Note: the PDK is modified. The flow below ran on ASAP7 with modified .lib files, in which the cells' delays, pin capacitances and power were randomly rescaled. The results are therefore not those of the original ASAP7. The other PDK files (.lef, .gds, wire RC) are unchanged.

## src/rtl/washer_pkg.sv

```systemverilog
// Shared washer definitions: phase codes, timer states,
// phase-to-flag mapping and phase-to-duration lookup.
package washer_pkg;

    localparam logic [2:0] PH_IDLE    = 3'd0;
    localparam logic [2:0] PH_FILL_1  = 3'd1;
    localparam logic [2:0] PH_WASH    = 3'd2;
    localparam logic [2:0] PH_DRAIN_1 = 3'd3;
    localparam logic [2:0] PH_FILL_2  = 3'd4;
    localparam logic [2:0] PH_RINSE   = 3'd5;
    localparam logic [2:0] PH_DRAIN_2 = 3'd6;
    localparam logic [2:0] PH_SPIN    = 3'd7;

    typedef enum logic [2:0] {
        T_IDLE,
        T_ARM,
        T_RUN,
        T_PAUSE,
        T_DONE
    } tstate_t;

    typedef struct packed {
        logic ts;
        logic tr;
        logic td;
        logic tw;
        logic tf;
    } tflags_t;

    function automatic tflags_t phase_flags(
        input logic [2:0] ph
    );
        tflags_t f;
        f = '0;
        unique case (1'b1)
            (ph == PH_FILL_1),
            (ph == PH_FILL_2):  f.tf = 1'b1;
            (ph == PH_WASH):    f.tw = 1'b1;
            (ph == PH_DRAIN_1),
            (ph == PH_DRAIN_2): f.td = 1'b1;
            (ph == PH_RINSE):   f.tr = 1'b1;
            (ph == PH_SPIN):    f.ts = 1'b1;
            default:            f = '0;
        endcase
        return f;
    endfunction

    // Quick cycle halves the long phases but never drops to zero.
    function automatic int unsigned quick_dur(
        input int unsigned d,
        input logic        q
    );
        int unsigned h;
        h = d >> 1;
        if (!q) return d;
        return (h == 32'd0) ? 32'd1 : h;
    endfunction

    function automatic int unsigned phase_duration(
        input logic [2:0]  ph,
        input logic        q,
        input int unsigned fill,
        input int unsigned wash,
        input int unsigned drain,
        input int unsigned rinse,
        input int unsigned spin
    );
        int unsigned d;
        d = 32'd0;
        unique case (ph)
            PH_FILL_1,
            PH_FILL_2:  d = fill;
            PH_WASH:    d = quick_dur(wash, q);
            PH_DRAIN_1,
            PH_DRAIN_2: d = drain;
            PH_RINSE:   d = quick_dur(rinse, q);
            PH_SPIN:    d = quick_dur(spin, q);
            default:    d = 32'd0;
        endcase
        return d;
    endfunction

endpackage

```

## src/rtl/wash_cycle_timer_tick_prescaler.sv

```systemverilog
// Free-running tick prescaler with synchronous clear and enable;
// tick marks the enabled cycle at terminal count.
module tick_prescaler #(
    parameter int unsigned TICK_DIV = 50000000
) (
    input  logic clk,
    input  logic reset,
    input  logic clr,
    input  logic en,
    output logic tick
);

    localparam int unsigned PW =
        (TICK_DIV > 1) ? $clog2(TICK_DIV) : 1;
    localparam logic [PW-1:0] LAST = PW'(TICK_DIV - 1);

    logic [PW-1:0] cnt;

    assign tick = en && (cnt == LAST);

    always_ff @(posedge clk or negedge reset) begin
        if (!reset) begin
            cnt <= '0;
        end else if (clr) begin
            cnt <= '0;
        end else if (en) begin
            cnt <= tick ? '0 : cnt + PW'(1);
        end
    end

endmodule

```

## src/rtl/wash_cycle_timer.sv

```systemverilog
// Per-phase duration timer: loads a phase duration on restart,
// counts prescaled ticks with door-hold pause, raises one done flag.
module wash_cycle_timer
    import washer_pkg::*;
#(
    parameter int unsigned TICK_DIV = 50000000,
    parameter int unsigned CNT_W    = 8,
    parameter int unsigned FILL_T   = 30,
    parameter int unsigned WASH_T   = 120,
    parameter int unsigned DRAIN_T  = 20,
    parameter int unsigned RINSE_T  = 60,
    parameter int unsigned SPIN_T   = 90
) (
    input  logic             clk,
    input  logic             reset,
    input  logic             R,
    input  logic [2:0]       phase,
    input  logic             hold,
    input  logic             quick,
    output logic             Tf,
    output logic             Tw,
    output logic             Td,
    output logic             Tr,
    output logic             Ts,
    output logic             busy,
    output logic [CNT_W-1:0] remaining
);

    localparam longint unsigned CNT_MAX =
        (64'd1 << CNT_W) - 64'd1;

    generate
        if (TICK_DIV < 2) begin : g_div_chk
            $error("TICK_DIV must be at least 2");
        end
        if (FILL_T > CNT_MAX || WASH_T > CNT_MAX ||
            DRAIN_T > CNT_MAX || RINSE_T > CNT_MAX ||
            SPIN_T > CNT_MAX) begin : g_dur_chk
            $error("phase duration exceeds CNT_W");
        end
    endgenerate

    tstate_t          state, state_nx;
    logic [CNT_W-1:0] rem_q, rem_nx;
    logic [2:0]       ph_q, ph_nx;
    tflags_t          flags_q, flags_nx;
    logic [CNT_W-1:0] load_val;
    logic             presc_en;
    logic             tick;

    assign load_val = CNT_W'(phase_duration(
        phase, quick, FILL_T, WASH_T,
        DRAIN_T, RINSE_T, SPIN_T));

    // Restart owns the prescaler; PAUSE with hold released counts too,
    // so a pause shifts completion by exactly the held cycles.
    assign presc_en = !R && !hold &&
        ((state == T_RUN) || (state == T_PAUSE));

    tick_prescaler #(
        .TICK_DIV(TICK_DIV)
    ) u_presc (
        .clk  (clk),
        .reset(reset),
        .clr  (R),
        .en   (presc_en),
        .tick (tick)
    );

    always_ff @(posedge clk or negedge reset) begin
        if (!reset) begin
            state   <= T_IDLE;
            rem_q   <= '0;
            ph_q    <= PH_IDLE;
            flags_q <= '0;
        end else begin
            state   <= state_nx;
            rem_q   <= rem_nx;
            ph_q    <= ph_nx;
            flags_q <= flags_nx;
        end
    end

    always_comb begin
        state_nx = state;
        rem_nx   = rem_q;
        ph_nx    = ph_q;
        flags_nx = flags_q;
        if (R) begin
            state_nx = T_ARM;
            rem_nx   = '0;
            flags_nx = '0;
        end else begin
            unique case (state)
                T_IDLE: ;
                T_ARM: begin
                    ph_nx = phase;
                    if (phase == PH_IDLE) begin
                        state_nx = T_IDLE;
                    end else begin
                        rem_nx   = load_val;
                        state_nx = (load_val == '0) ?
                            T_DONE : T_RUN;
                    end
                end
                T_RUN, T_PAUSE: begin
                    if (hold) begin
                        state_nx = T_PAUSE;
                    end else begin
                        state_nx = T_RUN;
                        if (tick) begin
                            rem_nx = rem_q - CNT_W'(1);
                            if (rem_q == CNT_W'(1)) begin
                                state_nx = T_DONE;
                            end
                        end
                    end
                end
                T_DONE: flags_nx = phase_flags(ph_q);
                default: state_nx = T_IDLE;
            endcase
        end
    end

    assign Tf        = flags_q.tf;
    assign Tw        = flags_q.tw;
    assign Td        = flags_q.td;
    assign Tr        = flags_q.tr;
    assign Ts        = flags_q.ts;
    assign remaining = rem_q;
    assign busy      = (state == T_ARM) ||
                       (state == T_RUN) ||
                       (state == T_PAUSE);

endmodule

```

## config.mk

```make
export PLATFORM = asap7
export DESIGN_NAME = wash_cycle_timer
export DESIGN_NICKNAME = d
export VERILOG_FILES = /design/src/rtl/washer_pkg.sv /design/src/rtl/wash_cycle_timer_tick_prescaler.sv /design/src/rtl/wash_cycle_timer.sv
export SDC_FILE = /design/constraint.sdc
export NUM_CORES = 1
export LEC_CHECK = 0
export ABC_CLOCK_PERIOD_IN_PS = 770
export BUFFER_PORTS_ARGS = -buffer_cell BUFx2_ASAP7_75t_R
export CAP_MARGIN = 20
export CORE_MARGIN = 3
export CORE_UTILIZATION = 24
export CORNER = TC
export DETAILED_ROUTE_END_ITERATION = 7
export GPL_TIMING_DRIVEN = 0
export PLACE_DENSITY = 0.53
export SETUP_SLACK_MARGIN = 20.0
export SYNTH_ARGS = -nofsm -noshare
export SYNTH_HDL_FRONTEND = slang
export SYNTH_SLANG_ARGS = --single-unit
export TC_NLDM_LIB_FILES = /design/modified/asap7sc7p5t_AO_RVT_TT_nldm_211120.lib /design/modified/asap7sc7p5t_INVBUF_RVT_TT_nldm_220122.lib /design/modified/asap7sc7p5t_OA_RVT_TT_nldm_211120.lib /design/modified/asap7sc7p5t_SIMPLE_RVT_TT_nldm_211120.lib /design/modified/asap7sc7p5t_SEQ_RVT_TT_nldm_220123.lib
export TNS_END_PERCENT = 5
```

## constraint.sdc

```tcl
# times in ps, capacitances in fF
create_clock -name clk -period 770 [get_ports clk]
set_input_delay 77 -clock clk [delete_from_list [all_inputs] [get_ports clk]]
set_output_delay 77 -clock clk [all_outputs]
set_load 5 [all_outputs]
```

## asap7_excerpts/config.mk

```make
# Some lines of asap7/config.mk
# The design's config.mk overrides what is set with ?=.
export DONT_USE_CELLS          = *x1p*_ASAP7* *xp*_ASAP7*
export DONT_USE_CELLS          += SDF* ICG*
export PLACE_DENSITY ?= 0.60
export MIN_ROUTING_LAYER       ?= M2
export MIN_CLK_ROUTING_LAYER   ?= M4
export MAX_ROUTING_LAYER       ?= M7
```

## asap7_excerpts/tech.lef

```lef
# Some lines of asap7/lef/asap7_tech_1x_201209.lef
LAYER M2
  TYPE ROUTING ;
  DIRECTION HORIZONTAL ;
  WIDTH 0.018 ;
  PITCH 0.045 0.036 ;
END M2
LAYER M3
  TYPE ROUTING ;
  DIRECTION VERTICAL ;
  PITCH 0.036 ;
  WIDTH 0.018 ;
END M3
LAYER M4
  TYPE ROUTING ;
  DIRECTION HORIZONTAL ;
  PITCH 0.048 ;
  WIDTH 0.024 ;
END M4
LAYER M5
  TYPE ROUTING ;
  DIRECTION VERTICAL ;
  PITCH 0.048 ;
  WIDTH 0.024 ;
END M5
LAYER M6
  TYPE ROUTING ;
  DIRECTION HORIZONTAL ;
  PITCH 0.064 ;
  WIDTH 0.032 ;
END M6
LAYER M7
  TYPE ROUTING ;
  DIRECTION VERTICAL ;
  PITCH 0.064 ;
  WIDTH 0.032 ;
  TYPE ROUTING ;
  DIRECTION VERTICAL ;
END M7
# Some lines of asap7/lef/asap7sc7p5t_28_R_1x_220121a.lef
SITE asap7sc7p5t
  CLASS CORE ;
  SIZE 0.054 BY 0.270 ;
END asap7sc7p5t
```

## asap7_excerpts/setRC.tcl

```tcl
# Some lines of asap7/setRC.tcl
# kohm/um and fF/um, for estimates until the routed wires are extracted.
set_layer_rc -layer M2 -resistance 4.62311E-02 -capacitance 1.84542E-01
set_layer_rc -layer M3 -resistance 3.63251E-02 -capacitance 1.53955E-01
set_layer_rc -layer M4 -resistance 2.03083E-02 -capacitance 1.89434E-01
set_layer_rc -layer M5 -resistance 1.93005E-02 -capacitance 1.71593E-01
set_layer_rc -layer M6 -resistance 1.18619E-02 -capacitance 1.76146E-01
set_layer_rc -layer M7 -resistance 1.25311E-02 -capacitance 1.47030E-01
set_wire_rc -signal -resistance 3.23151E-02 -capacitance 1.73323E-01
set_wire_rc -clock -resistance 5.13971E-02 -capacitance 1.44549E-01
```

## asap7_excerpts/modified/cells.lib

```liberty
/* modified .lib (not the original values) */
/* An excerpt, not the whole library; the values are the modified ones that the flow read. It holds,
   for a selection of cell families, the type with the most instances after synthesis of run 1. Some
   cells of the worst setup path after layout of run 1 are included. Delay tables are given for some
   arcs of that path, cut to the rows and columns near its slews and loads. The other tables are
   samples, cut to their first index points. All files have the units and conditions of the first.
   Other cells, attributes and tables are omitted. */
/* /design/modified/asap7sc7p5t_AO_RVT_TT_nldm_211120.lib (modified) */
library (asap7sc7p5t_AO_RVT_TT_nldm_211120) {
  delay_model : table_lookup;
  capacitive_load_unit (1,ff);
  leakage_power_unit : "1pW";
  time_unit : "1ps";
  voltage_unit : "1V";
  nom_voltage : 0.7;
  lu_table_template (delay_template_7x7_x1) {
    variable_1 : input_net_transition;
    variable_2 : total_output_net_capacitance;
  }
  power_lut_template (power_template_7x7_x1) {
    variable_1 : input_transition_time;
    variable_2 : total_output_net_capacitance;
  }
  cell (AO21x1_ASAP7_75t_R) {
    area : 0.08748;
    leakage_power () {
      value : 263.293;
    }
    pin (Y) {
      direction : output;
      function : "(A1 * A2) + (B)";
      timing () {
        related_pin : "A1";
        timing_sense : positive_unate;
        timing_type : combinational;
        cell_rise (delay_template_7x7_x1) {
          index_1 ("5, 10, 20");
          index_2 ("0.72, 1.44, 2.88");
          values ( \
            "18.5114, 22.1447, 28.7467", \
            "19.7414, 23.3729, 29.9689", \
            "22.0008, 25.6362, 32.2456" \
          );
        }
      }
      internal_power () {
        related_pin : "B";
        when : "(!A1 * !A2)";
        rise_power (power_template_7x7_x1) {
          index_1 ("5, 10");
          index_2 ("0.72, 1.44, 2.88");
          values ( \
            "0.147565, 0.153484, 0.15833", \
            "0.141492, 0.147076, 0.1521" \
          );
        }
      }
    }
    pin (A1) {
      direction : input;
      capacitance : 0.67835;
    }
    pin (A2) {
      direction : input;
      capacitance : 0.695424;
    }
    pin (B) {
      direction : input;
      capacitance : 0.696299;
    }
  }
}
/* /design/modified/asap7sc7p5t_INVBUF_RVT_TT_nldm_220122.lib (modified) */
library (asap7sc7p5t_INVBUF_RVT_TT_nldm_211120) {
  lu_table_template (delay_template_7x7_x1) {
    variable_1 : input_net_transition;
    variable_2 : total_output_net_capacitance;
  }
  power_lut_template (power_template_7x7_x1) {
    variable_1 : input_transition_time;
    variable_2 : total_output_net_capacitance;
  }
  cell (BUFx2_ASAP7_75t_R) {
    area : 0.0729;
    leakage_power () {
      value : 249.66;
    }
    pin (Y) {
      direction : output;
      function : "A";
    }
    pin (A) {
      direction : input;
      capacitance : 0.566336;
    }
  }
  cell (BUFx6f_ASAP7_75t_R) {
    area : 0.1458;
    pin (Y) {
      direction : output;
      function : "A";
      timing () {
        related_pin : "A";
        timing_sense : positive_unate;
        timing_type : combinational;
        cell_fall (delay_template_7x7_x1) {
          index_1 ("10, 20, 40");
          index_2 ("5.76, 11.52");
          values ( \
            "29.5056, 35.0813", \
            "34.7488, 40.3251", \
            "43.8114, 49.5815" \
          );
        }
      }
    }
    pin (A) {
      direction : input;
      capacitance : 1.27504;
    }
  }
  cell (INVx1_ASAP7_75t_R) {
    area : 0.04374;
    leakage_power () {
      value : 123.293;
    }
    pin (Y) {
      direction : output;
      function : "!A";
      timing () {
        related_pin : "A";
        timing_sense : negative_unate;
        timing_type : combinational;
        cell_rise (delay_template_7x7_x1) {
          index_1 ("5, 10, 20");
          index_2 ("0.72, 1.44");
          values ( \
            "10.9824, 15.6476", \
            "13.832, 18.4693", \
            "18.4332, 24.2771" \
          );
        }
      }
      internal_power () {
        related_pin : "A";
        rise_power (power_template_7x7_x1) {
          index_1 ("5, 10, 20");
          index_2 ("0.72, 1.44, 2.88");
          values ( \
            "0.190874, 0.195868, 0.199242", \
            "0.182492, 0.187204, 0.188646", \
            "0.179553, 0.182531, 0.188452" \
          );
        }
      }
    }
    pin (A) {
      direction : input;
      capacitance : 0.68812;
    }
  }
}
/* /design/modified/asap7sc7p5t_OA_RVT_TT_nldm_211120.lib (modified) */
library (asap7sc7p5t_OA_RVT_TT_nldm_211120) {
  lu_table_template (delay_template_7x7_x1) {
    variable_1 : input_net_transition;
    variable_2 : total_output_net_capacitance;
  }
  cell (OAI21x1_ASAP7_75t_R) {
    area : 0.11664;
    leakage_power () {
      value : 399.242;
    }
    pin (Y) {
      direction : output;
      function : "(!A1 * !A2) + (!B)";
      timing () {
        related_pin : "A1";
        timing_sense : negative_unate;
        timing_type : combinational;
        cell_rise (delay_template_7x7_x1) {
          index_1 ("5, 10, 20");
          index_2 ("0.72, 1.44, 2.88");
          values ( \
            "11.4681, 14.6314, 20.9093", \
            "13.1519, 16.347, 22.6645", \
            "16.6447, 20.0055, 26.3451" \
          );
        }
      }
    }
    pin (A1) {
      direction : input;
      capacitance : 1.26814;
    }
    pin (A2) {
      direction : input;
      capacitance : 1.08585;
    }
    pin (B) {
      direction : input;
      capacitance : 1.42579;
    }
  }
}
/* /design/modified/asap7sc7p5t_SIMPLE_RVT_TT_nldm_211120.lib (modified) */
library (asap7sc7p5t_SIMPLE_RVT_TT_nldm_211120) {
  lu_table_template (delay_template_7x7_x1) {
    variable_1 : input_net_transition;
    variable_2 : total_output_net_capacitance;
  }
  cell (AND2x4_ASAP7_75t_R) {
    area : 0.1458;
    pin (Y) {
      direction : output;
      function : "(A * B)";
      timing () {
        related_pin : "A";
        timing_sense : positive_unate;
        timing_type : combinational;
        cell_fall (delay_template_7x7_x1) {
          index_1 ("20, 40");
          index_2 ("2.88, 5.76, 11.52");
          values ( \
            "44.3014, 49.8603, 59.2664", \
            "56.2876, 61.8424, 71.4192" \
          );
        }
      }
    }
    pin (A) {
      direction : input;
      capacitance : 1.27853;
    }
    pin (B) {
      direction : input;
      capacitance : 1.23302;
    }
  }
  cell (AND3x1_ASAP7_75t_R) {
    area : 0.08748;
    leakage_power () {
      value : 290.189;
    }
    pin (Y) {
      direction : output;
      function : "(A * B * C)";
    }
    pin (A) {
      direction : input;
      capacitance : 0.737194;
    }
    pin (B) {
      direction : input;
      capacitance : 0.691269;
    }
    pin (C) {
      direction : input;
      capacitance : 0.690362;
    }
  }
  cell (NAND2x1_ASAP7_75t_R) {
    area : 0.08748;
    leakage_power () {
      value : 255.459;
    }
    pin (Y) {
      direction : output;
      function : "(!A) + (!B)";
      timing () {
        related_pin : "A";
        timing_sense : negative_unate;
        timing_type : combinational;
        cell_rise (delay_template_7x7_x1) {
          index_1 ("5, 10");
          index_2 ("0.72, 1.44");
          values ( \
            "17.226, 22.1466", \
            "20.0735, 25.1556" \
          );
        }
      }
    }
    pin (A) {
      direction : input;
      capacitance : 0.950576;
    }
    pin (B) {
      direction : input;
      capacitance : 0.950718;
    }
  }
  cell (NOR2x1_ASAP7_75t_R) {
    area : 0.08748;
    leakage_power () {
      value : 204.336;
    }
    pin (Y) {
      direction : output;
      function : "(!A * !B)";
      timing () {
        related_pin : "A";
        timing_sense : negative_unate;
        timing_type : combinational;
        cell_rise (delay_template_7x7_x1) {
          index_1 ("5, 10, 20");
          index_2 ("0.72, 1.44");
          values ( \
            "11.4902, 14.9637", \
            "13.3517, 16.8526", \
            "16.3073, 20.2029" \
          );
        }
      }
    }
    pin (A) {
      direction : input;
      capacitance : 1.27173;
    }
    pin (B) {
      direction : input;
      capacitance : 1.29182;
    }
  }
  cell (OR3x1_ASAP7_75t_R) {
    area : 0.08748;
    leakage_power () {
      value : 171.889;
    }
    pin (Y) {
      direction : output;
      function : "(A) + (B) + (C)";
    }
    pin (A) {
      direction : input;
      capacitance : 0.597424;
    }
    pin (B) {
      direction : input;
      capacitance : 0.558593;
    }
    pin (C) {
      direction : input;
      capacitance : 0.558881;
    }
  }
  cell (OR5x1_ASAP7_75t_R) {
    area : 0.11664;
    pin (Y) {
      direction : output;
      function : "(A) + (B) + (C) + (D) + (E)";
      timing () {
        related_pin : "E";
        timing_sense : positive_unate;
        timing_type : combinational;
        cell_fall (delay_template_7x7_x1) {
          index_1 ("20, 40, 80");
          index_2 ("0.72, 1.44, 2.88, 5.76");
          values ( \
            "58.0978, 63.5291, 72.265, 86.4961", \
            "61.9745, 67.4222, 76.1458, 90.3751", \
            "67.7911, 73.3397, 82.185, 96.5453" \
          );
        }
      }
    }
    pin (A) {
      direction : input;
      capacitance : 0.521828;
    }
    pin (B) {
      direction : input;
      capacitance : 0.474364;
    }
    pin (C) {
      direction : input;
      capacitance : 0.472686;
    }
    pin (D) {
      direction : input;
      capacitance : 0.473322;
    }
    pin (E) {
      direction : input;
      capacitance : 0.511003;
    }
  }
  cell (TIEHIx1_ASAP7_75t_R) {
    area : 0.04374;
    leakage_power () {
      value : 1.63091;
    }
    pin (H) {
      direction : output;
      function : "1";
    }
  }
  cell (XOR2x2_ASAP7_75t_R) {
    area : 0.16038;
    leakage_power () {
      value : 710.706;
    }
    pin (Y) {
      direction : output;
      function : "(A * !B) + (!A * B)";
      timing () {
        related_pin : "A";
        timing_sense : positive_unate;
        timing_type : combinational;
        when : "!B";
        cell_rise (delay_template_7x7_x1) {
          index_1 ("5, 10");
          index_2 ("1.44, 2.88, 5.76");
          values ( \
            "33.3721, 39.0319, 48.7318", \
            "35.1197, 40.7756, 50.4754" \
          );
        }
      }
    }
    pin (A) {
      direction : input;
      capacitance : 0.893212;
    }
    pin (B) {
      direction : input;
      capacitance : 0.94287;
    }
  }
}
/* /design/modified/asap7sc7p5t_SEQ_RVT_TT_nldm_220123.lib (modified) */
library (asap7sc7p5t_SEQ_RVT_TT_nldm_220123) {
  lu_table_template (delay_template_7x7) {
    variable_1 : input_net_transition;
    variable_2 : total_output_net_capacitance;
  }
  power_lut_template (passive_power_template_7x1) {
    variable_1 : input_transition_time;
  }
  cell (DFFASRHQNx1_ASAP7_75t_R) {
    area : 0.37908;
    leakage_power () {
      value : 807.954;
    }
    pin (QN) {
      direction : output;
      function : "IQN";
      timing () {
        related_pin : "CLK";
        timing_sense : non_unate;
        timing_type : rising_edge;
        cell_fall (delay_template_7x7) {
          index_1 ("20, 40, 80, 160");
          index_2 ("2.88, 5.76");
          values ( \
            "111.352, 132.036", \
            "120.08, 140.77", \
            "132.74, 153.436", \
            "150.003, 170.7" \
          );
        }
      }
    }
    pin (CLK) {
      direction : input;
      capacitance : 0.518447;
      internal_power () {
        when : "(!D * !RESETN * !SETN * !QN)";
        rise_power (passive_power_template_7x1) {
          index_1 ("5, 10");
          values ( \
            "0.317747, 0.314289" \
          );
        }
      }
    }
    pin (D) {
      direction : input;
      capacitance : 0.62908;
    }
    pin (RESETN) {
      direction : input;
      capacitance : 0.828565;
    }
    pin (SETN) {
      direction : input;
      capacitance : 1.20898;
    }
    ff (IQN,IQNN) {
      clear : "!SETN";
      clocked_on : "CLK";
      next_state : "!D";
      preset : "!RESETN";
    }
  }
}
```

Results with the modified .lib:
# ---- Word level (Yosys, flattened, before mapping)
# Cells that the tools add are included.
dict set report totals {
  reg_bits 45
  inputBits 8
}
dict set report op_classes {
  add_sub_neg 2
  n_eq_ne 24
  muxes 33
  bitwise_logic 1
  n_reduce_logical 22
}
# operator n
set ops {}
lappend ops {{$mux W26} 3}
lappend ops {{$pmux W8 S5} 1}
lappend ops {{$mux W8} 4}
lappend ops {{$mux W7} 4}
lappend ops {{$eq A3 B3 Y1 const B} 9}
lappend ops {{$add A26 B1 Y26 const B} 1}
lappend ops {{$eq A26 B26 Y1 const B} 1}
lappend ops {{$eq A3 B2 Y1 const B} 6}
lappend ops {{$mux W3} 6}
lappend ops {{$pmux W8 S2} 1}
lappend ops {{$mux W6} 2}
lappend ops {{$reduce_or A2 Y1} 6}
lappend ops {{$mux W5} 2}
lappend ops {{$eq A3 B1 Y1 const B} 3}
lappend ops {{$mux W1} 9}
lappend ops {{$pmux W3 S3} 1}
lappend ops {{$eq A8 B1 Y1 const B} 1}
lappend ops {{$logic_not A8 Y1} 1}
lappend ops {{$sub A8 B1 Y8 const B} 1}
lappend ops {{$logic_not A3 Y1} 2}
lappend ops {{$ne A3 B3 Y1 const B} 2}
lappend ops {{$reduce_and A4 Y1} 1}
lappend ops {{$reduce_bool A2 Y1} 2}
lappend ops {{$logic_and A1 B1 Y1} 3}
lappend ops {{7 further kinds} 10}

# ---- Logic depth before layout (Yosys ltp)
# Gate-level depths: netlist of run 1.
dict set report depth {
  ltp_word 9
  depth_mapped 8
  ltp_nobuf 5
}

# ---- Modules after synthesis
# Synthesis of run 1 repeated with hierarchy kept, for this count alone.
dict set report hier_totals {
  hier_cells 291
  hier_area_um2 41.188
}
# module instances cells_each area_per_inst_um2 seq_area_each_um2
set modules_own_cells {}
lappend modules_own_cells {tick_prescaler 1 149 22.060 9.856}
lappend modules_own_cells {wash_cycle_timer 1 142 19.129 7.203}

# ---- Least setup slack after synthesis of run 1
# OpenSTA, ideal clock, no wires.
dict set report synth_timing {
  path_kind {reg2reg}
  from {register u_presc.cnt[0]}
  to {register u_presc.cnt[15]}
  setup_time_ps 13.3
  t_arrival_ps 447.0
  required_ps 756.7
  path_slack_ps 309.7
  path_stages_with_launch 8
  n_path_buf 2
  synth_period_minus_slack_ps 460.3
  cell_sequence {DFFASRHQNx1 OR4x2 OR2x2 OR5x1 BUFx6f AND2x4 BUFx6f AND2x4}
}
dict set report synth_between {
  elab_chain_len 5
  elab_cells_between_ends 6
  classes_between {add/sub: 1; eq/ne: 1; mux: 3; reduce/logical: 1}
}
# item line_no
set synth_rtl {}
lappend synth_rtl {{start: declaration} wash_cycle_timer_tick_prescaler.sv:17} ;# logic [PW-1:0] cnt;
lappend synth_rtl {{start signal: assignment} wash_cycle_timer_tick_prescaler.sv:27} ;# cnt <= tick ? '0 : cnt + PW'(1);
lappend synth_rtl {{parallel branches: the longest is 2 deep, another holds $add A26 B1 Y26} -}
lappend synth_rtl {{$mux W26 *} wash_cycle_timer_tick_prescaler.sv:27}
lappend synth_rtl {{$mux W26 *} wash_cycle_timer_tick_prescaler.sv:26} ;# end else if (en) begin
lappend synth_rtl {{$mux W26 *} wash_cycle_timer_tick_prescaler.sv:24} ;# end else if (clr) begin
# Every way passes the cells marked *. The select of a mux whose other input is x is not followed.
# A chain may end at the register's enable or synchronous reset.

# ---- Worst setup path after layout of run 1
# Ends and elaborated chain as after synthesis.

# ---- Cells and area after synthesis of run 1, for the excerpt's cell types
# lib_cell n total_area_um2
set synth_cells_by_type {}
lappend synth_cells_by_type {DFFASRHQNx1 45 17.059}
lappend synth_cells_by_type {INVx1 40 1.750}
lappend synth_cells_by_type {AO21x1 19 1.662}
lappend synth_cells_by_type {NAND2x1 18 1.575}
lappend synth_cells_by_type {OR3x1 18 1.575}
lappend synth_cells_by_type {OR5x1 15 1.750}
lappend synth_cells_by_type {NOR2x1 14 1.225}
lappend synth_cells_by_type {BUFx2 12 0.875}
lappend synth_cells_by_type {AND3x1 11 0.962}
lappend synth_cells_by_type {OAI21x1 8 0.933}
lappend synth_cells_by_type {XOR2x2 6 0.962}
lappend synth_cells_by_type {AND2x4 4 0.583}
lappend synth_cells_by_type {BUFx6f 3 0.437}
lappend synth_cells_by_type {TIEHIx1 1 0.044}
lappend synth_cells_by_type {{types not in the excerpt (24)} 96 10.804}
lappend synth_cells_by_type {{all cells} 310 42.195}

# ---- Worst setup path after layout of run 1, arc by arc
# Loads are pin plus wire capacitance. Wire resistance can move a delay away from a plain table lookup.
dict set report layout_path_start {
  path_kind {reg2reg}
  launch_clk_at_ps 91.6
}
# lib_cell pins edge_in_out input_wire_delay_ps input_slew_ps fanout load_fF cell_delay_ps
set layout_arcs {}
lappend layout_arcs {DFFASRHQNx1 CLK->QN rise->fall 0.0 41.7 6 4.52 132.3}
lappend layout_arcs {OR4x2 A->Y fall->fall 0.2 78.6 7 6.36 87.1}
lappend layout_arcs {OR2x2 A->Y fall->fall 1.2 44.2 8 5.80 50.0}
lappend layout_arcs {OR5x1 E->Y fall->fall 0.8 32.5 1 1.63 67.0}
lappend layout_arcs {BUFx6f A->Y fall->fall 0.2 28.0 9 8.02 39.9}
lappend layout_arcs {AND2x4 B->Y fall->fall 0.6 22.7 2 2.17 42.4}
lappend layout_arcs {BUFx6f A->Y fall->fall 0.1 18.1 10 11.09 37.2}
lappend layout_arcs {AND2x4 A->Y fall->fall 3.7 30.3 1 0.66 46.2}
dict set report layout_capture {
  t_arrival_ps 600.5
  required_ps 859.0
  path_slack_ps 258.5
}

Results with the modified .lib:
==> summary.md, run 1 <==
| Metric | Value |
|---|---|
| CTS tree | `done` |
| R2R Path End | `u_presc.cnt[15]` |
| Crit path capture type | `flop` |
| Vias per cell | `approximately 7` |
| Cells after synthesis | `between 300 and 400` |
| Number of port buffers | `16` |
| Most frequent cells in the layout | `DFFASRHQNx1, TIEHIx1, INVx1, BUFx2, AO21x1` |
| M2 wire length | `between 300 and 400 µm` |
| Yosys warns | `1` |
| Clock Skews | `~6.2 ps` |
| DR WL/cell | `2.000 µm` |
| Final period util | `0.6642` |
| Clock-pin slew on the worst setup and hold paths | `between 40 and 50 ps` |
| Core Region | `roughly 170 µm²` |
| Cell Rows | `48` |
| Initial Util | `0.2461` |
| Hold WC Path Type | `in2async` |
| Register area share after synthesis | `0.4043` |
| CTS Buffer Depth | `2` |
| IO Count | `22` |
| Routed wire length | `~950 µm` |
| Final min period | `511.5 ps` |
| Via count | `~3200` |
| Critical path origin | `u_presc.cnt[0]` |
| TritonCTS Buffers | `5` |
| ANT cells | `0` |
| CP max stage cell | `DFFASRHQNx1` |
| First-pass GRT wire length | `roughly 1500 µm` |
| Main flop type after synthesis | `DFFASRHQNx1` |
| PostCTS Resize Cnt | `0` |
| Worst VDD drop | `about 0.00073 V` |
| Final ANT Viol Nets | `0` |
| Synth Cell Area | `42.20 µm²` |
| Crit path cell chain | `OR4x2, OR2x2, OR5x1, BUFx6f, AND2x4, BUFx6f, AND2x4` |
| GRT Overall Usage | `0.03134` |
| Cell Pwr Density | `around 2600 mW/mm²` |
| Dpl hpwl | `about 720 µm` |
| Max Cap Viol | `0` |
| DRT Pass-1 Iters | `4` |
| Clk sinks | `45` |
| Worst Setup EP | `u_presc.cnt[15]` |
| Layout Nets | `between 300 and 400` |
| Mapped Avg Cell Area | `about 0.14 µm²` |
| GPL Wtd Cong | `between 0.5 and 0.6` |
| H-tree lvl count | `2` |
| CP arrival | `600 ps` |
| Cell variety after synth | `38` |
| Post-route cell area | `49.27 µm²` |
| Setup TNS | `0 ps` |
| Total grt overflow | `0` |
| Final Max Tran Viols | `0` |
| Share of cells above drive strength 1 | `0.2553` |
| WL M4 | `78 µm` |
| Die X | `approximately 19 µm` |
| Die Span Y | `19.26 µm` |
| Worst R2R Setup Slack | `~260 ps` |
| Area growth syn-to-layout | `16.76%` |
| M3 routed WL | `between 400 and 500 µm` |
| Clock Latency Late Sink | `92 ps` |
| Cell depth of the worst flop-to-flop path | `7` |
| FF-to-FF Start | `u_presc.cnt[0]` |
| Req. time, crit path | `859 ps` |
| Worst Tran Pin Value | `~160 ps` |
| Post-DP Area | `about 49 µm²` |
| Postcts setup bufs | `0` |
| Pleak | `roughly 0.083 µW` |
| Status | `finished clean` |
| Unrepaired setup endpoints after global routing | `false` |
| Slew HR | `0.5144` |
| Fmax | `a little under 2 GHz` |
| Critical path class | `reg2reg` |
| Ys async rst share | `1.000` |
| Slowest stage delay, CP | `132 ps` |
| DRC | `0` |
| Full die area | `around 370 µm²` |
| CTS Root Cell | `BUFx4` |
| Critical path peak fanout | `10` |
| Startpoint Class | `flop` |
| Final hold violation count | `0` |
| Vias in the first global route | `roughly 2900` |
| Top routing layer used | `M5` |
| Pin count of the biggest net entering global routing | `20` |
| Final setup vio count | `0` |
| Yosys reg bits | `45` |
| Cts hold-fix bufs | `1` |
| Iter 0 DRT Violations | `between 60 and 70` |
## flip-flops by register name, indices dropped and copies added, names as in the netlist
name	flops
u_presc.cnt	26
remaining	8
ph_q	3
state	3
Td	1
Tf	1
Tr	1
Ts	1
Tw	1
## report_power, final
group	leakage [µW]	internal, µW	switching [µW]
Combinational	0.0632	15.6	20.3
Clock	0.00140	12.8	24.6
Sequential	0.0186	52.5	3.62
## how the worst min path moves through the flow
stage                               start         endpoint  slack, ps  cells after the start
after floorplan                     reset               Td         44                      0
after CTS                           reset   u_presc.cnt[0]          5                      2
after global routing                reset  u_presc.cnt[17]          5                      2
final                               reset   u_presc.cnt[0]          6                      2
after global placement    u_presc.cnt[23]  u_presc.cnt[23]         97                      1
after detailed placement            reset  u_presc.cnt[18]         88                      1
## synth_stat cells (4+ instances only)
cell,number,share of area
AND2x2,10,0.021
AND3x2,7,0.017
OR4x1,16,0.039
AND4x1,5,0.012
OR5x1,15,0.041
AO32x1,14,0.039
OR2x2,5,0.010
OAI21x1,8,0.022
NAND2x1,18,0.037
DFFASRHQNx1,45,0.40
XOR2x2,6,0.023
NOR2x1,14,0.029
AO21x1,19,0.039
AND3x1,11,0.023
OA21x2,6,0.015
INVx1,40,0.041
AND2x4,4,0.014
BUFx2,12,0.021
OR3x1,18,0.037
OA211x2,7,0.019
## area by class of cell
class	count	area (µm²)
clock inverter	2	0.1312
inverter	42	1.866
multi-input combinational	204	21.65
clock buffer	5	0.5103
sequential	45	17.06
tie	45	1.968
buffer	18	1.575
tap	96	2.799
timing repair buffer	19	1.706
fill	800	122.2
## worst max-delay path, delay by kind of cell, from the launching register on
| family | cells | cell delay [ps] |
|---|---|---|
| buf+inv | 2 | 77 |
| flops | 1 | 132 |
| simple gates | 5 | 293 |
## routing by layer
metal	track usage	vias up
M4	0.01493	21
M3	0.06026	139
M1	-	1214
M6	0	0
M7	0	-
M2	0.06993	1871
M5	0.007374	0
## logic make-up (layout without fill, tap and decap cells)
family / after synthesis / in the layout / synth area share
and+or+nand+nor: 131 / 131 / 0.3068
AOI/OAI and AO/OA: 65 / 65 / 0.1759
other: 1 / 45 / 0.001037
DFF: 45 / 45 / 0.4043
buffers and inverters: 60 / 86 / 0.08155
xor gates and xnor gates: 8 / 8 / 0.03041
## through the flow
stage               setup WS, ps  hold WS, ps  utilization  total power [µW]  cells
floorplan                  309.7        44.41            -             86.65    354
global placement           269.6        96.82       0.2804             93.22    466
detailed placement         273.0        88.39       0.2832             94.05    468
CTS                        261.9        4.693       0.2873             130.7    476
global route               248.2        4.513       0.2873             134.9    476
finish                     258.5        6.327       0.2873             129.6    476
(Power assumes the default switching activity.)
==> run 2, diff against run 1 <==
Settings changed: ABC_CLOCK_PERIOD_IN_PS 770 to 430, PLACE_DENSITY 0.53 to 0.54.
Clock period 770 ps to 430 ps, I/O delays scaled along.
Results with the modified .lib:
==> run 2 against run 1 <==
Compared with the run above: the run now ends with setup timing unresolved; design area is 9.0% higher; global-route usage is 0.17 points higher; via count is 5.3% higher; cell count is 8.6% higher; critical path depth stayed put; maximum frequency is 12% higher; critical path type unchanged; critical endpoint unchanged; largest power group unchanged; highest routed layer unchanged.
==> summary.md, run 2 (synthesis results as in run 1) <==
| Metric | Value |
|---|---|
| Status | `complete, but fails checks` |
| Failing checks | `setup timing` |
| Initial Util | `0.2461 (unchanged)` |
| Die Span Y | `19.26 µm (unchanged)` |
| Part of the power in combinational logic | `0.290 (+0.012)` |
| Max reg flops | `26 (unchanged)` |
| FF-to-FF Start | `u_presc.cnt[0]` |
| Cell Pwr Density | `4434 mW/mm² (+69%)` |
| GRT Overall Usage | `0.03303 (+0.001688)` |
| DR WL/cell | `1.967 µm (-1.6%)` |
| Cell depth of the worst flop-to-flop path | `7 (unchanged)` |
| Most frequent cells in the layout | `DFFASRHQNx1, TIEHIx1, INVx1, BUFx3, BUFx2` |
| Pin count of the biggest net entering global routing | `19 (-5.0%)` |
| Slowest stage delay, CP | `109 ps (-23 ps)` |
| Clock Latency Late Sink | `92 ps (about the same)` |
| Unrepaired setup endpoints after global routing | `true` |
| Clock power frac | `0.289 (about the same)` |
| Hold path endpoint | `u_presc.cnt[22]` |
| Critical path peak fanout | `7 (-3)` |
| Final setup vio count | `22 (+22)` |
| M2 wire length | `405 µm (+3.6%)` |
| Post-DP Area | `48.64 µm² (+0.18%)` |
| Final ANT Viol Nets | `0 (unchanged)` |
| CTS tree | `done` |
| Seq pwr share | `0.421 (-0.012)` |
| H-tree lvl count | `2 (unchanged)` |
| Req. time, crit path | `519 ps (-340 ps)` |
| Iter 0 DRT Violations | `62 (+1.6%)` |
| Clk sinks | `45 (unchanged)` |
| Dpl hpwl | `726.2 µm (+0.85%)` |
| Post-route cell area | `53.71 µm² (+9.0%)` |
| Pre-CTS WS | `-62.58 ps (-335.6 ps)` |
| WL M4 | `79 µm (+1.3%)` |
| Switching power | `88.57 µW (+82%)` |
| First-pass GRT wire length | `1610 µm (+7.5%)` |
| DRC | `0 (unchanged)` |
| Cell Rows | `48 (unchanged)` |
| Total grt overflow | `0 (unchanged)` |
| Crit path capture type | `flop` |
| Core Region | `171.5 µm² (unchanged)` |
| DRT Pass-1 Iters | `3 (-1)` |
| Switch share | `0.3719 (-0.002847)` |
| Final min period | `454.7 ps (-56.74 ps)` |
| Largest Register | `u_presc.cnt` |
| Fmax | `2.199 GHz (+12%)` |
| Pleak | `0.1005 µW (+21%)` |
| Top routing layer used | `M5` |
| GPL Wtd Cong | `0.5277 (about the same)` |
| M3 routed WL | `516 µm (+12%)` |
| Cell-internal power | `149.5 µW (+85%)` |
| CTS Buffer Depth | `2 (unchanged)` |
| Final hold violation count | `0 (unchanged)` |
| Max Cap Viol | `0 (unchanged)` |
| Vias in the first global route | `3170 (+9.4%)` |
| Share of cells above drive strength 1 | `0.3420 (+0.08678)` |
| Area growth syn-to-layout | `27.30%` |
| Hold WC Path Type | `in2reg` |
| Worst R2R Setup Slack | `-25 ps (-283 ps)` |
| Clock Skews | `7.537 ps (+1.293 ps)` |
| Min-Delay Path Depth | `4` |
| Worst VDD drop | `0.001278 V (+75%)` |
| Final Max Tran Viols | `0 (unchanged)` |
| Fin worst setup slack | `-24.72 ps (-283.3 ps)` |
| Slew HR | `0.6957 (+0.1812)` |
| Full die area | `370.9 µm² (unchanged)` |
| Vias per cell | `6.609 (-3.1%)` |
| Clock-pin slew on the worst setup and hold paths | `44 ps (+2 ps)` |
| Crit path cell chain | `OR4x2, OR2x6, OR5x1, BUFx6f, AND2x4, BUFx6f, AND2x4` |
| TritonCTS Buffers | `5 (unchanged)` |
| CP arrival | `544 ps (-56 ps)` |
| ANT cells | `0 (unchanged)` |
| IO Count | `22 (unchanged)` |
| Power Total | `238.1 µW (+84%)` |
| Via count | `3417 (+5.3%)` |
| CTS Root Cell | `BUFx4` |
| R2R Path End | `u_presc.cnt[15]` |
| CP max stage cell | `DFFASRHQNx1` |
| Routed wire length | `1017 µm (+6.8%)` |
| Final period util | `1.057 (+0.3932)` |
| Die X | `19.26 µm (unchanged)` |
| Number of port buffers | `16 (unchanged)` |
| Worst Min Path Start | `hold` |
| Startpoint Class | `flop` |
| Worst Tran Pin Value | `97.38 ps (-57.99 ps)` |
| Layout Nets | `428 (+10%)` |
| Critical path class | `reg2reg` |
| Setup TNS | `-345.7 ps (-345.7 ps)` |
==> run 2: critical path: cells and delay by family, from the launching register on <==
kind	cells	cell delay (ps)
buffers and inverters	2	74
DFF	1	109
and+or+nand+nor	5	264
==> run 2: power by group through the flow <==
stage	combinational [µW]	clock [µW]	sequential, µW
4_1_cts	68.8	71.1	100
3_5_place_dp	64.3	0	104
6_report	69.0	68.9	100
5_1_grt	72.1	75.0	101
3_3_place_gp	62.7	0	104
2_1_floorplan	51.9	0	103
==> run 2: layout make-up <==
type / count / area, µm²
Buffer: 18 / 1.764
Tap cell: 96 / 2.799
Multi-Input combinational cell: 204 / 22.18
Tie cell: 45 / 1.968
Clock inverter: 2 / 0.1166
Inverter: 42 / 1.881
Sequential cell: 45 / 17.06
Fill cell: 840 / 117.7
Clock buffer: 6 / 0.5832
Timing Repair Buffer: 59 / 5.365
==> run 2: worst max path at each step <==
| stage | startpoint | to | slack [ps] |
|---|---|---|---|
| final | u_presc.cnt[0] | u_presc.cnt[15] | -25 |
| after global routing | u_presc.cnt[9] | u_presc.cnt[13] | -33 |
| after CTS | u_presc.cnt[9] | u_presc.cnt[25] | -24 |
| after detailed placement | u_presc.cnt[0] | remaining[1] | -63 |
| after global placement | u_presc.cnt[0] | remaining[1] | -64 |
| after floorplan | u_presc.cnt[12] | u_presc.cnt[15] | -26 |
==> run 2: what timing repair did <==
action / 4_1_cts / 5_1_grt
setup endpoints to repair: 30 / 26
resized for setup: 21 / 0
cloned: 1 / 0
hold buffers: 7 / 0
setup buffers: 27 / 6
hold endpoints to repair: 17 / 0
pin swaps: 19 / 8
==> run 2: per-layer routing <==
| metal | vias to the layer above | track usage |
|---|---|---|
| M5 | 0 | 0.005530 |
| M4 | 22 | 0.01461 |
| M7 | - | 0 |
| M3 | 140 | 0.06758 |
| M2 | 1960 | 0.07186 |
| M6 | 0 | 0 |
| M1 | 1295 | - |
==> run 2: per-stage QoR <==
step | util | std cells | hold WS, ps
2_1_floorplan | - | 354 | 10.41
3_3_place_gp | 0.2810 | 466 | 93.98
3_5_place_dp | 0.2837 | 468 | 55.85
4_1_cts | 0.3099 | 511 | 9.610
5_1_grt | 0.3133 | 517 | 8.412
6_report | 0.3133 | 517 | 9.166
==> run 3, diff against run 2 <==
Settings changed: CELL_PAD_IN_SITES_DETAIL_PLACEMENT from default to 2, CELL_PAD_IN_SITES_GLOBAL_PLACEMENT from default to 2, PLACE_DENSITY 0.54 to 0.67.
Results with the modified .lib:
==> run 3 against run 2 <==
Compared with the run above: the run still ends with setup timing unresolved; largest power group unchanged; sequential power about the same; first-iteration DRC count down 11%; sequential share of layout area about the same; highest routed layer unchanged; largest cell class unchanged; wire length up 12%.
==> summary.md, run 3 (synthesis results as in run 1) <==
| Metric | Value |
|---|---|
| Full die area | `370.9 µm² (unchanged)` |
| Register area | `17.06 µm² (unchanged)` |
| Final ANT Viol Nets | `0 (unchanged)` |
| CTS Root Cell | `BUFx4` |
| Iter 0 DRT Violations | `55 (-11%)` |
| GPL Wtd Cong | `0.5076 (-3.8%)` |
| Clock Skews | `6.397 ps (-1.140 ps)` |
| Core Region | `171.5 µm² (unchanged)` |
| FF-to-FF Start | `u_presc.cnt[13]` |
| Status | `complete, but fails checks` |
| Area growth syn-to-layout | `27.26% (about the same)` |
| Req. time, crit path | `498 ps (-21 ps)` |
| Critical path class | `reg2reg` |
| Via count | `3438 (+0.61%)` |
| M3 routed WL | `588 µm (+14%)` |
| Crit path capture type | `flop` |
| Die X | `19.26 µm (unchanged)` |
| Unrepaired setup endpoints after global routing | `true` |
| TritonCTS Buffers | `5 (unchanged)` |
| Pre-CTS WS | `-65.06 ps (-2.478 ps)` |
| Fmax | `2.183 GHz (-0.72%)` |
| H-tree lvl count | `2 (unchanged)` |
| Max Cap Viol | `0 (unchanged)` |
| Final period util | `1.065 (+0.007706)` |
| CP max stage cell | `DFFASRHQNx1` |
| DR WL/cell | `2.224 µm (+13%)` |
| Failing checks | `setup timing` |
| Slew HR | `0.6788 (-0.01691)` |
| Setup TNS | `-432.4 ps (-86.71 ps)` |
| WL M4 | `67 µm (-15%)` |
| Routed wire length | `1141 µm (+12%)` |
| Largest Register | `u_presc.cnt` |
| Clock-pin slew on the worst setup and hold paths | `42 ps (-2 ps)` |
| Multi-input gate area | `22.28 µm² (+0.46%)` |
| Clk sinks | `45 (unchanged)` |
| Dpl hpwl | `821.4 µm (+13%)` |
| Worst VDD drop | `0.001319 V (+3.2%)` |
| CTS tree | `done` |
| Total grt overflow | `0 (unchanged)` |
| Worst Tran Pin Value | `102.8 ps (+5.412 ps)` |
| Vias per cell | `6.702 (+1.4%)` |
| Initial Util | `0.2461 (unchanged)` |
| Fin worst setup slack | `-28.03 ps (-3.313 ps)` |
| Buf/Inv on CP | `2 (unchanged)` |
| Critical path peak fanout | `5 (-2)` |
| DRT Pass-1 Iters | `3 (unchanged)` |
| Final setup vio count | `21 (-4.5%)` |
| Most frequent cells in the layout | `DFFASRHQNx1, TIEHIx1, INVx1, BUFx3, BUFx2` |
| Crit path max-delay family | `simple AND/OR/NAND/NOR gates` |
| First-pass GRT wire length | `1774 µm (+10%)` |
| Die Span Y | `19.26 µm (unchanged)` |
| CP arrival | `526 ps (-18 ps)` |
| Share of cells above drive strength 1 | `0.3333 (-0.008709)` |
| Cell Pwr Density | `4453 mW/mm² (+0.44%)` |
| Layout Nets | `425 (-0.70%)` |
| # fillers | `953 (+13%)` |
| Number of port buffers | `16 (unchanged)` |
| Final Max Tran Viols | `0 (unchanged)` |
| Cell Rows | `48 (unchanged)` |
| Critical path origin | `u_presc.cnt[13]` |
| Max reg flops | `26 (unchanged)` |
| Final min period | `458.0 ps (+3.313 ps)` |
| CTS Buffer Depth | `2 (unchanged)` |
| IO Count | `22 (unchanged)` |
| Pleak | `0.1004 µW (about the same)` |
| GRT Overall Usage | `0.03748 (+0.004451)` |
| DRC | `0 (unchanged)` |
| ANT cells | `0 (unchanged)` |
| Final core utilization | `0.3132 (about the same)` |
| Clock Latency Late Sink | `94 ps (+2 ps)` |
| Slowest stage delay, CP | `128 ps (+18 ps)` |
| M2 wire length | `462 µm (+14%)` |
| Vias in the first global route | `3351 (+5.7%)` |
| Hold WC Path Type | `in2reg` |
| Worst Min Path Start | `R` |
| Pin count of the biggest net entering global routing | `20 (+1)` |
| Final hold violation count | `0 (unchanged)` |
| Crit path cell chain | `OR4x1, OR3x1, OR5x1, BUFx6f, BUFx4f, NAND2x1, AO32x1` |
| Startpoint Class | `flop` |
-- run 3: cell types whose count changed in the layout (fill, tap and decap cells not counted), sizes merged --
cell  delta
BUF      -4
-- run 3: where the power goes --
group,switching (µW),internal (µW)
combinational,38.1,30.8
sequential,6.41,94.0
clock,46.8,23.0
-- run 3: path summary, 6_finish.rpt --
check | endpoint | slack (ps) | cells after the start
max | remaining[7] | -28 | 7
min | Ts | 9 | 4
max reg2reg | remaining[7] | -28 | 7
min reg2reg | u_presc.cnt[23] | 95 | 1
max in group asynchronous | u_presc.cnt[23] | 360 | 4
min in group asynchronous | u_presc.cnt[17] | 12 | 4
-- run 3: worst register-to-register path: stages (launching register included) --
cell and delay [ps]:
DFFASRHQNx1 128, OR4x1 68, OR3x1 45, OR5x1 61, BUFx6f 37, BUFx4f 37
NAND2x1 24, AO32x1 34
-- run 3: metal layers --
layer,track usage,vias up,share of wire
M2,0.07732,2027,0.40
M4,0.01609,21,0.059
M1,-,1288,-
M7,0,-,0
M5,0.008675,0,0.018
M6,0,0,0
M3,0.07892,102,0.52
-- run 3: through the flow --
stage / power [µW] / cells / instance area, µm² / hold WS, ps
after floorplan: 155.1 / 354 / 44.21 / 10.41
after global placement: 167.3 / 466 / 48.17 / 94.57
after detailed placement: 169.2 / 468 / 48.67 / 53.02
after CTS: 240.6 / 508 / 52.88 / 7.157
after global routing: 248.1 / 513 / 53.70 / 5.731
final: 239.1 / 513 / 53.70 / 8.867
-- run 3: final cells by class --
| type | count | share of cell area |
|---|---|---|
| multi-input cells | 204 | 0.4149 |
| flip-flops and latches | 45 | 0.3177 |
| repair buffers | 56 | 0.09503 |
| well taps | 96 | 0.05213 |
| tie cells | 45 | 0.03665 |
| plain buffers | 18 | 0.03611 |
| inverters | 42 | 0.03557 |
| clock buffers | 5 | 0.009503 |
| clock inverters | 2 | 0.002444 |
-- run 3: what timing repair did --
item | CTS | global route
hold endpoints to repair | 15 | 0
setup endpoints to repair | 30 | 28
resized for setup | 18 | 6
pin swaps | 16 | 11
hold buffers | 7 | 0
setup buffers | 26 | 5
